===== src/rtl/key_event_detector.sv =====
// ---------------------------------------------------------------------------
// key_event_detector
//
// Turns a debounced, active-low key level into discrete key events: a press
// pulse, a release pulse, a long-press pulse once the key has been held for
// LONG_PRESS_CYCLES, and periodic auto-repeat pulses while it stays held.
// A running count of accepted presses is kept as well.
//
// Every output is taken straight from a flop, so an event sampled at one
// rising edge becomes visible in the cycle that follows that edge.
//
// Parameters
//   LONG_PRESS_CYCLES : cycles of continuous press before long_press (>= 2)
//   REPEAT_CYCLES     : cycles between auto-repeat pulses (>= 1)
//   COUNT_WIDTH       : width of press_count (>= 1), wraps silently
//
// Ports
//   clock         : single clock, rising edge active
//   reset         : asynchronous, active-high reset
//   key_n         : debounced key level, 0 = pressed, 1 = released
//   press_pulse   : one-cycle pulse per accepted press
//   release_pulse : one-cycle pulse per release of an accepted press
//   long_press    : one-cycle pulse when a press reaches LONG_PRESS_CYCLES
//   repeat_pulse  : one-cycle auto-repeat pulse during a long press
//   held          : level, high while a press is in progress
//   press_count   : running count of accepted presses
// ---------------------------------------------------------------------------
module key_event_detector #(
   parameter int LONG_PRESS_CYCLES = 25000000,
   parameter int REPEAT_CYCLES     = 5000000,
   parameter int COUNT_WIDTH       = 8
) (
   input  logic                   clock,
   input  logic                   reset,
   input  logic                   key_n,
   output logic                   press_pulse,
   output logic                   release_pulse,
   output logic                   long_press,
   output logic                   repeat_pulse,
   output logic                   held,
   output logic [COUNT_WIDTH-1:0] press_count
);

   // The hold timer has to be able to hold LONG_PRESS_CYCLES itself and the
   // repeat timer REPEAT_CYCLES, so neither can wrap while it is counting.
   localparam int HOLD_W = $clog2(LONG_PRESS_CYCLES + 1);
   localparam int REP_W  = $clog2(REPEAT_CYCLES + 1);

   // The hold timer is cleared on the press edge and reaches N at the N-th
   // following low sample, so the long press fires on the sample that sees
   // the timer at LONG_PRESS_CYCLES-1. The repeat timer works the same way
   // relative to the long-press edge.
   localparam logic [HOLD_W-1:0] HOLD_LAST = HOLD_W'(LONG_PRESS_CYCLES - 1);
   localparam logic [REP_W-1:0]  REP_LAST  = REP_W'(REPEAT_CYCLES - 1);

   // ARM is entered from reset and waits for the key to be seen released,
   // so a key that was held through reset never produces an event.
   typedef enum logic [1:0] {
      ARM       = 2'd0,
      IDLE      = 2'd1,
      PRESSED   = 2'd2,
      LONG_HELD = 2'd3
   } state_t;

   state_t                 state_q, state_d;
   logic [HOLD_W-1:0]      hold_q, hold_d;
   logic [REP_W-1:0]       rep_q, rep_d;
   logic [COUNT_WIDTH-1:0] count_q, count_d;
   logic                   press_q, press_d;
   logic                   release_q, release_d;
   logic                   long_q, long_d;
   logic                   repeat_q, repeat_d;
   logic                   held_q, held_d;

   // Next-state and next-output logic. Each state gives priority to a
   // release over the timers, which is what suppresses a long press or a
   // repeat that would land on the same edge as the release and keeps the
   // event pulses mutually exclusive.
   always_comb begin
      state_d   = state_q;
      hold_d    = hold_q;
      rep_d     = rep_q;
      count_d   = count_q;
      press_d   = 1'b0;
      release_d = 1'b0;
      long_d    = 1'b0;
      repeat_d  = 1'b0;

      case (state_q)
         ARM: begin
            if (key_n) begin
               state_d = IDLE;
            end
         end

         IDLE: begin
            if (!key_n) begin
               state_d = PRESSED;
               press_d = 1'b1;
               hold_d  = '0;
               count_d = count_q + COUNT_WIDTH'(1);
            end
         end

         PRESSED: begin
            if (key_n) begin
               state_d   = IDLE;
               release_d = 1'b1;
            end else begin
               hold_d = hold_q + HOLD_W'(1);
               if (hold_q == HOLD_LAST) begin
                  state_d = LONG_HELD;
                  long_d  = 1'b1;
                  rep_d   = '0;
               end
            end
         end

         LONG_HELD: begin
            if (key_n) begin
               state_d   = IDLE;
               release_d = 1'b1;
            end else if (rep_q == REP_LAST) begin
               repeat_d = 1'b1;
               rep_d    = '0;
            end else begin
               rep_d = rep_q + REP_W'(1);
            end
         end

         default: begin
            state_d = ARM;
         end
      endcase

      held_d = (state_d == PRESSED) || (state_d == LONG_HELD);
   end

   // State, timers, counter and registered outputs. Reset clears
   // everything immediately, aborting a press in progress without a
   // release pulse and sending the machine back to ARM.
   always_ff @(posedge clock or posedge reset) begin
      if (reset) begin
         state_q   <= ARM;
         hold_q    <= '0;
         rep_q     <= '0;
         count_q   <= '0;
         press_q   <= 1'b0;
         release_q <= 1'b0;
         long_q    <= 1'b0;
         repeat_q  <= 1'b0;
         held_q    <= 1'b0;
      end else begin
         state_q   <= state_d;
         hold_q    <= hold_d;
         rep_q     <= rep_d;
         count_q   <= count_d;
         press_q   <= press_d;
         release_q <= release_d;
         long_q    <= long_d;
         repeat_q  <= repeat_d;
         held_q    <= held_d;
      end
   end

   // Outputs come straight from the flops.
   assign press_pulse   = press_q;
   assign release_pulse = release_q;
   assign long_press    = long_q;
   assign repeat_pulse  = repeat_q;
   assign held          = held_q;
   assign press_count   = count_q;

endmodule


===== config.mk =====
export PLATFORM = ihp-sg13g2
export DESIGN_NAME = key_event_detector
export DESIGN_NICKNAME = d
export VERILOG_FILES = /design/src/rtl/key_event_detector.sv
export SDC_FILE = /design/constraint.sdc
export NUM_CORES = 1
export LEC_CHECK = 0
export ABC_AREA = 1
export BUFFER_PORTS_ARGS = -buffer_cell sg13g2_buf_2
export CAP_MARGIN = 20
export CORE_UTILIZATION = 50
export DETAILED_ROUTE_END_ITERATION = 10
export PLACE_DENSITY = 0.69
export SETUP_SLACK_MARGIN = 0.4
export SYNTH_ARGS = -nofsm -noshare
export SYNTH_HDL_FRONTEND = slang
export SYNTH_SLANG_ARGS = --single-unit

===== constraint.sdc =====
create_clock -name clock -period 2.3 [get_ports clock]
set_input_delay 0.23 -clock clock [delete_from_list [all_inputs] [get_ports clock]]
set_output_delay 0.23 -clock clock [all_outputs]
set_load 0.05 [all_outputs]

==> flow_summary.yaml, run 1 <==
synthesis:
  synth_cells: 382
  yosysWarnings: 1
  synth_comb_area_leader: "simple AND/OR/NAND/NOR gates"
  synthXorXnorAreaFrac_pct: 1.78
  synth-simple-area-share_pct: 32.6
  synth_compound_area_share_pct: 6.15
  synth.distinct_cells: 25
  ys_seq_area_share_pct: 53.1
  avgSynthCellArea_um2: 15.0
  ys_ff_latch: 62
  synth_area_um2: 5720
  synthesis.nets: 385
  synth.area.mux_share_pct: 0
clock_tree:
  numCtsBuffers: 17
  worstSkewPairLatency_ns: 0.33
  cts_tree: "built"
  cts.sinks: 62
  clkTransAtPathRegs_ns: 0.03
  cts_setup_buffers: 0
  clock-root-buffer: "buf_4"
  cts-resized-gates: 0
  clockBufferDepth: 2
  ctsHoldBuffers: 0
  cts_max_level: 4
floorplan:
  core_um2: 10900
  num_rows: 27
  die_area_um2: 20200
  die_x_um: 142
  n_tap_cell: 0
  die_h_um: 142
  start_util_pct: 52.6
  io_pins: 16
setup_path:
  worstSetupEndpoint: "rep_q[7]$_DFFE_PP0P_"
  crit_path_max_incr_delay_ns: 0.23
  path_delay_family: "simple AND/OR/NAND/NOR gates"
  crit_chain: "nand2_2 -> nor2_2 -> nand2_2 -> nor2_2 -> nand3_1 -> a21oi_2 -> buf_1 -> buf_1 -> nand3_1 -> nor2_1 -> nor3_2"
  cp-start-kind: "flip-flop"
  critPathMaxFanout: 7
  crit_slowest_cell: "dfrbpq_1"
  reg2reg_slack_ns: 0.74
  crit_path_start: "hold_q[0]$_DFFE_PP0P_"
  reg2reg_from: "hold_q[0]$_DFFE_PP0P_"
  rr_endpoint: "rep_q[7]$_DFFE_PP0P_"
  critical_path_buf_inv_count: 2
  crit_type: "reg -> reg"
  critical_path_arrival_ns: 1.77
  path_depth: 11
  rr_worst_depth: 11
  endpoint_kind: "flip-flop"
  crit_required_ns: 2.50
finish:
  stdcell_count: 427
  final_util_pct: 58.2
  layout.nets: 430
  syn2layout_area_growth_pct: 10.6
  num_antenna_cells: 0
  multi_input_area_um2: 2320
  final-seq-area_um2: 3040
  layout-drive-gt1-share_pct: 15.7
  nFillCells: 594
pwr:
  powerDensity_nw_per_um2: 465
  p_sw_uw: 618
  seqPwrFrac_pct: 59.6
  p_leak_uw: 0.314
  p_clk_share_pct: 27.9
  power_frac_comb_pct: 12.5
  swShare_pct: 21.0
  p_int_uw: 2330
  ir_drop_mv: 5.10
drt:
  routed_wl_um: 8390
  wl_metal2_um: 4330
  final_antenna_net_count: 0
  vias_per_cell: 5.73
  wl_metal3_um: 3940
  drc_errors: 0
  dr.pass1.iters: 4
  drt_iter0_markers: 157
  routedWlPerCell_um: 19.6
  route.vias.total: 2446
  route.metal4.wl_um: 115
place:
  dp.cells: 408
  portBuffers: 15
  place_ws_ns: 0.645
  gp_congestion: 0.445
  dpl.hpwl_um: 6450
flow_run:
  cap_violations: 0
run_status:
  status: "finished, violations left"
  failed_checks: "fanout limit"
grt:
  grt_pass1_wl_um: 14500
  grt_pass1_vias: 2573
  track_usage_pct: 6.35
  grt.overflow.total: 0
  grt_antenna_before_repair: 0
  grt_max_degree: 17
sta:
  setup_tns_ns: 0
  min_period_ns: 1.56
  drv_fanout: 1
  rsz0062_at_grt: "false"
  fin_crit_sh_pct: 68.0
  finalSetupViolCount: 0
  relSlewSlack_pct: 88.0
  fin_skew_ns: 0.00511
  setup_ws_ns: 0.737
  drv_slew: 0
  hold_violations: 0
  timing.fmax_mhz: 640
  worstMarginPinSlew_ns: 0.301
min_path:
  hold_class: "in -> reg"
-- state kept, by name, indices dropped and copies added (netlist names) --
name and count:
hold_q 25, rep_q 23, press_count 8, held 1, long_press 1, press_pulse 1, release_pulse 1, repeat_pulse 1
state_q 1
-- Yosys cell counts, drive strengths merged --
cell    instances  area share (%)
nand2          72             9.9
dfrbpq         62              53
inv            58             5.6
nor2           52             7.0
nand3          32             5.1
nor3           28             5.5
a21oi          21             3.4
o21ai          16             2.5
nor2b          11             2.0
nand4           8             1.5
nand2b          6            0.95
buf             4            0.76
xnor2           4             1.0
xor2            3            0.76
nor4            2            0.38
a22oi           1            0.19
and2            1            0.16
nand3b          1            0.22
-- power by group through the flow --
stage	Clock, µW	Sequential, µW	Combinational [µW]
final	822	1760	368
after CTS	835	1760	373
after detailed placement	0	1770	372
after global routing	887	1770	408
after global placement	0	1770	363
after floorplan	0	1840	196
-- per-layer routing --
metal | vias to the layer above | part of all wire (%) | GRT usage [%]
Metal1 | 1368 | - | -
Metal5 | - | 0 | 0
Metal4 | 0 | 1.4 | 0
Metal2 | 1047 | 52 | 14.8
Metal3 | 31 | 47 | 11.0
-- how the worst min path moves through the flow --
stage                                 end  depth (start not counted)                  startpoint
2_1_floorplan        rep_q[3]$_DFFE_PP0P_                          2        rep_q[3]$_DFFE_PP0P_
3_3_place_gp   press_count[7]$_DFFE_PP0P_                          1  press_count[7]$_DFFE_PP0P_
3_5_place_dp   press_count[7]$_DFFE_PP0P_                          1  press_count[7]$_DFFE_PP0P_
4_1_cts           release_pulse$_DFF_PP0_                          3                       key_n
5_1_grt           release_pulse$_DFF_PP0_                          3                       key_n
6_report          release_pulse$_DFF_PP0_                          3                       key_n
-- layout make-up --
cell class,instances,share of cell area [%]
multi-input cells,258,36.7
repair buffers,30,3.93
clock inverters,2,0.172
flip-flops and latches,62,48.0
inverters,58,5.05
clock buffers,17,6.19
-- layout by cell type (no fill, tap or decap), types with 2 or more instances in the layout --
| cell type | count |
|---|---|
| a21oi_1 | 20 |
| buf_1 | 13 |
| buf_2 | 17 |
| buf_8 | 16 |
| dfrbpq_1 | 62 |
| inv_1 | 58 |
| inv_2 | 2 |
| nand2_1 | 60 |
| nand2_2 | 12 |
| nand2b_1 | 6 |
| nand3_1 | 32 |
| nand4_1 | 8 |
| nor2_1 | 46 |
| nor2_2 | 6 |
| nor2b_1 | 7 |
| nor2b_2 | 4 |
| nor3_1 | 20 |
| nor3_2 | 8 |
| nor4_1 | 2 |
| o21ai_1 | 16 |
| xnor2_1 | 4 |
| xor2_1 | 3 |
-- worst reg2reg max path: stages, from the launching register on --
cell	delay [ns]
dfrbpq_1	0.23
nand2_2	0.07
nor2_2	0.08
nand2_2	0.10
nor2_2	0.09
nand3_1	0.17
a21oi_2	0.13
buf_1	0.16
buf_1	0.17
nand3_1	0.11
nor2_1	0.09
nor3_2	0.05
-- kinds of logic after synthesis --
| logic type | after synthesis |
|---|---|
| AND/OR/NAND/NOR | 213 |
| flip-flops | 62 |
| XOR/XNOR | 7 |
| AO/OA/AOI/OAI | 38 |
| buffers and inverters | 62 |
-- through the flow --
step / area (µm²) / power, µW / hold slack, ns
3_5_place_dp: 5930 / 2140 / 0.277
5_1_grt: 6330 / 3070 / 0.0652
6_report: 6330 / 2950 / 0.0829
4_1_cts: 6330 / 2970 / 0.0758
2_1_floorplan: 5720 / 2040 / 0.270
3_3_place_gp: 5930 / 2130 / 0.271
(Power assumes the default switching activity.)
==> inputs of run 2 (changes only) <==
clock period = 1.5 ns   (was 2.3 ns; I/O delays follow)
==> run 2 against run 1 <==
The flow still finishes with violations (fanout limit); critical path depth shrank 1; core utilization increased by 13 points; sequential power up 54%; register-to-register slack worse by 0.66 ns; hold slack got worse by 0.0064 ns; die area stayed put; clock skew rose by 0.0014 ns; power rose by 66%; critical path type unchanged; critical endpoint is now hold_q[21]$_DFFE_PP0P_; largest power group unchanged.
==> flow_summary.yaml, run 2 (synthesized netlist as in run 1, its figures left out) <==
grt:
  grt_pass1_vias: 2861
  track_usage_pct: 7.32
  grt_pass1_wl_um: 16600
  grt_max_degree: 17
  grt.overflow.total: 0
  grt_antenna_before_repair: 0
pwr:
  p_int_uw: 3810
  power_frac_comb_pct: 16.0
  p_sw_uw: 1090
  seqPwrFrac_pct: 55.3
  swShare_pct: 22.2
  p_clk_share_pct: 28.7
  ir_drop_mv: 7.36
  p_leak_uw: 0.251
  powerDensity_nw_per_um2: 630
  power_uw: 4900
setup_path:
  critPathMaxFanout: 4
  cp-start-kind: "flip-flop"
  critical_path_buf_inv_count: 2
  crit_type: "reg -> reg"
  crit_chain: "buf_1 -> nand2_1 -> nand2b_1 -> nor3_2 -> nand2_2 -> nor3_2 -> nand2_2 -> buf_1 -> nor4_2 -> nor2_1"
  critical_path_arrival_ns: 1.64
  crit_path_max_incr_delay_ns: 0.20
  path_delay_family: "simple AND/OR/NAND/NOR gates"
  crit_slowest_cell: "dfrbpq_1"
  crit_required_ns: 1.72
  endpoint_kind: "flip-flop"
run_status:
  failed_checks: "fanout limit"
  status: "finished, violations left"
sta:
  fin_crit_sh_pct: 94.9
  drv_slew: 0
  timing.fmax_mhz: 703
  setup_ws_ns: 0.0766
  setup_tns_ns: 0
  drv_fanout: 1
  fin_skew_ns: 0.00647
  hold_violations: 0
  worstMarginPinSlew_ns: 0.274
  min_period_ns: 1.42
  finalSetupViolCount: 0
  relSlewSlack_pct: 89.1
  rsz0062_at_grt: "true"
floorplan:
  die_area_um2: 20200
  die_x_um: 142
  core_um2: 10900
  num_rows: 27
  die_h_um: 142
  io_pins: 16
  start_util_pct: 52.6
  n_tap_cell: 0
place:
  dpl.hpwl_um: 6590
  portBuffers: 15
  place_ws_ns: 0.0808
  postPlaceCellArea_um2: 6030
  gp_congestion: 0.473
clock_tree:
  cts_max_level: 4
  cts_tree: "built"
  clock-root-buffer: "buf_4"
  clkTransAtPathRegs_ns: 0.04
  cts.sinks: 62
  worstSkewPairLatency_ns: 0.34
  clockBufferDepth: 2
  numCtsBuffers: 17
finish:
  final_util_pct: 71.6
  largest_register: "hold_q"
  final_area_um2: 7790
  num_antenna_cells: 0
  layout_commonest_cell: "buf_1"
  most-common-layout-cells: "buf_1, inv_1, nand2_1"
  layout.nets: 532
  syn2layout_area_growth_pct: 36.1
  largest_reg_flops: 25
  layout-drive-gt1-share_pct: 35.8
  nFillCells: 483
drt:
  vias_per_cell: 5.78
  drc_errors: 0
  route.vias.total: 3133
  drt_iter0_markers: 231
  dr.pass1.iters: 4
  routed_wl_um: 11800
  final_antenna_net_count: 0
  routedWlPerCell_um: 21.8
min_path:
  hold_class: "in -> reg"
flow_run:
  cap_violations: 0
==> run 2: timing repair <==
| action | 4_1_cts | 5_1_grt |
|---|---|---|
| pin swaps | 37 | 43 |
| gates resized for setup | 60 | 59 |
| endpoints found under the hold margin | 0 | 1 |
| hold buffers | 0 | 1 |
| setup buffers | 54 | 39 |
| setup endpoints to repair | 48 | 51 |
==> run 2: final timing paths <==
check	start	end	slack, ns	cells past startpoint
setup / recovery	hold_q[6]$_DFFE_PP0P_	hold_q[21]$_DFFE_PP0P_	0.08	10
hold / removal	key_n	state_q[0]$_DFF_PP0_	0.08	3
setup reg to reg	hold_q[6]$_DFFE_PP0P_	hold_q[21]$_DFFE_PP0P_	0.08	10
hold reg to reg	press_count[7]$_DFFE_PP0P_	press_count[7]$_DFFE_PP0P_	0.28	1
max in group asynchronous	reset	press_pulse$_DFF_PP0_	0.90	4
min in group asynchronous	reset	hold_q[19]$_DFFE_PP0P_	0.11	2
==> run 2: power by group through the flow <==
stage | Combinational (µW) | Sequential (µW) | Clock [µW]
4_1_cts | 703 | 2700 | 1420
6_report | 787 | 2710 | 1410
5_1_grt | 848 | 2730 | 1510
2_1_floorplan | 313 | 2830 | 0
3_5_place_dp | 580 | 2740 | 0
3_3_place_gp | 573 | 2730 | 0
==> run 2: worst reg2reg max path: stages (launching register included) <==
cell and delay (ns):
dfrbpq_1 0.20, buf_1 0.10, nand2_1 0.07, nand2b_1 0.14, nor3_2 0.16, nand2_2 0.09
nor3_2 0.13, nand2_2 0.13, buf_1 0.10, nor4_2 0.12, nor2_1 0.07
==> run 2: cell type report <==
type / instances / area, µm² / share of cell area, %
Sequential cell: 62 / 3090 / 39.7
Clock inverter: 2 / 10.9 / 0.140
Timing Repair Buffer: 132 / 1230 / 15.8
Multi-Input combinational cell: 258 / 2610 / 33.5
Inverter: 58 / 365 / 4.68
Clock buffer: 30 / 486 / 6.24
==> run 2: layer usage <==
metal	track usage (%)	vias up	wire length, µm
Metal4	0.185	2	680
Metal5	0	-	4
Metal3	11.8	118	4920
Metal2	18.0	1421	6200
Metal1	-	1592	-
==> run 2: through the flow <==
stage          instances  hold slack [ns]
3_3_place_gp         416            0.274
4_1_cts              502          0.00105
2_1_floorplan        382            0.233
5_1_grt              542           0.0720
3_5_place_dp         416            0.274
6_report             542           0.0765
==> inputs of run 3 (changes only) <==
==> constraint.sdc (replaced) <==
create_clock -name clock -period 1.5 [get_ports clock]
set_input_delay 0 -clock clock [delete_from_list [all_inputs] [get_ports clock]]
set_output_delay 0 -clock clock [all_outputs]
set_load 0.05 [all_outputs]
==> run 3 against run 2 <==
The flow still finishes with violations (fanout limit); via count decreased by 5.7%; core utilization decreased by 2.7 points; register-to-register slack improved by 0.05 ns; worst setup slack improved by 0.045 ns; sequential cell count unchanged; clock power about the same; critical endpoint is now rep_q[15]$_DFFE_PP0P_; highest routed layer is now Metal4.
==> flow_summary.yaml, run 3 (synthesized netlist as in run 1, its figures left out) <==
pwr:
  swShare_pct: 21.7
  p_leak_uw: 0.261
  power_frac_comb_pct: 15.2
  powerDensity_nw_per_um2: 646
  p_clk_share_pct: 28.7
  seqPwrFrac_pct: 56.0
  ir_drop_mv: 19.5
  p_sw_uw: 1050
  p_int_uw: 3790
sta:
  finalSetupViolCount: 0
  fin_skew_ns: 0.00394
  worstMarginPinSlew_ns: 0.263
  rsz0062_at_grt: "true"
  setup_tns_ns: 0
  fin_crit_sh_pct: 91.9
  setup_ws_ns: 0.122
  hold_violations: 0
  timing.fmax_mhz: 726
  drv_slew: 0
  drv_fanout: 1
  relSlewSlack_pct: 89.5
  min_period_ns: 1.38
finish:
  largest_register: "hold_q"
  layout-drive-gt1-share_pct: 31.1
  largest_reg_flops: 25
  layout.nets: 518
  most-common-layout-cells: "buf_1, inv_1, nand2_1"
  final_area_um2: 7500
  layout_commonest_cell: "buf_1"
  nFillCells: 512
  final_util_pct: 68.9
  syn2layout_area_growth_pct: 31.0
  num_antenna_cells: 0
setup_path:
  critical_path_arrival_ns: 1.59
  endpoint_kind: "flip-flop"
  crit_required_ns: 1.71
  crit_type: "reg -> reg"
  critPathMaxFanout: 4
  cp-start-kind: "flip-flop"
place:
  gp_congestion: 0.472
  dpl.hpwl_um: 6570
  postPlaceCellArea_um2: 6030
  portBuffers: 15
  place_ws_ns: 0.0696
grt:
  grt_pass1_vias: 2885
  grt_pass1_wl_um: 16800
  grt.overflow.total: 0
  grt_max_degree: 17
  grt_antenna_before_repair: 0
  track_usage_pct: 7.38
run_status:
  failed_checks: "fanout limit"
  status: "finished, violations left"
floorplan:
  n_tap_cell: 0
  io_pins: 16
  die_x_um: 142
  die_area_um2: 20200
  start_util_pct: 52.6
  num_rows: 27
  core_um2: 10900
  die_h_um: 142
clock_tree:
  cts_max_level: 4
  worstSkewPairLatency_ns: 0.33
  clkTransAtPathRegs_ns: 0.03
  numCtsBuffers: 17
  cts.sinks: 62
  clockBufferDepth: 2
  clock-root-buffer: "buf_4"
  cts_tree: "built"
drt:
  routed_wl_um: 10500
  route.vias.total: 2953
  dr.pass1.iters: 4
  drc_errors: 0
  vias_per_cell: 5.59
  final_antenna_net_count: 0
  drt_iter0_markers: 147
  routedWlPerCell_um: 20.0
min_path:
  hold_class: "in -> reg"
flow_run:
  cap_violations: 0
run 3: cell count changes in the layout (fill, tap and decap cells not counted), sizes merged:
cell,delta
buf,-15
dlygate4sd3,+1
run 3: what timing repair did:
item,CTS,global route
pin swaps,24,24
setup buffers,51,26
hold buffers,2,0
setup endpoints to repair,45,48
resized for setup,55,29
hold endpoints to repair,6,0
run 3: area by class of cell:
| type | instances | area [µm²] | area share, % |
|---|---|---|---|
| multi-input cells | 258 | 2540 | 33.9 |
| flip-flops and latches | 62 | 3080 | 41.1 |
| clock inverters | 2 | 10.9 | 0.145 |
| repair buffers | 118 | 1040 | 13.8 |
| clock buffers | 30 | 486 | 6.49 |
| inverters | 58 | 341 | 4.55 |
run 3: metrics by stage:
step	instances	power (µW)	hold WS, ns
floorplan	382	3150	0.0831
global placement	417	3300	0.195
detailed placement	417	3320	0.193
CTS	502	4800	0.222
global route	528	5030	0.237
finish	528	4840	0.237
run 3: routing by layer:
layer	wire length, µm	part of all wire, %	GRT usage [%]
Metal5	0	0	0
Metal4	558	5.3	0.300
Metal3	4410	42	11.5
Metal2	5580	53	18.5
run 3: worst paths after layout:
kind                                             from                          to  slack [ns]  cells after the start
setup reg to reg                hold_q[7]$_DFFE_PP0P_       rep_q[15]$_DFFE_PP0P_        0.12                     14
hold reg to reg            press_count[7]$_DFFE_PP0P_  press_count[7]$_DFFE_PP0P_        0.27                      1
max in group asynchronous                       reset       rep_q[14]$_DFFE_PP0P_        0.74                      5
setup / recovery                hold_q[7]$_DFFE_PP0P_       rep_q[15]$_DFFE_PP0P_        0.12                     14
hold / removal                                  key_n     release_pulse$_DFF_PP0_        0.24                      4
min in group asynchronous                       reset       rep_q[18]$_DFFE_PP0P_        0.25                      3
run 3: worst max-delay path: stages (launching register included):
cell	delay (ns)
dfrbpq_2	0.19
inv_1	0.04
nand2_2	0.05
nor2_2	0.08
nand2_2	0.05
nor2_2	0.06
nand3_1	0.10
buf_4	0.11
nand2_2	0.03
nand2_2	0.11
nor2_2	0.12
buf_1	0.11
nand2_2	0.07
nand2_2	0.03
nor2b_2	0.09
run 3: power groups by stage:
stage | Combinational, µW | Sequential (µW) | Clock (µW)
after floorplan | 313 | 2830 | 0
after global placement | 574 | 2720 | 0
after detailed placement | 585 | 2730 | 0
after CTS | 680 | 2710 | 1410
after global routing | 800 | 2740 | 1500
final | 737 | 2710 | 1390
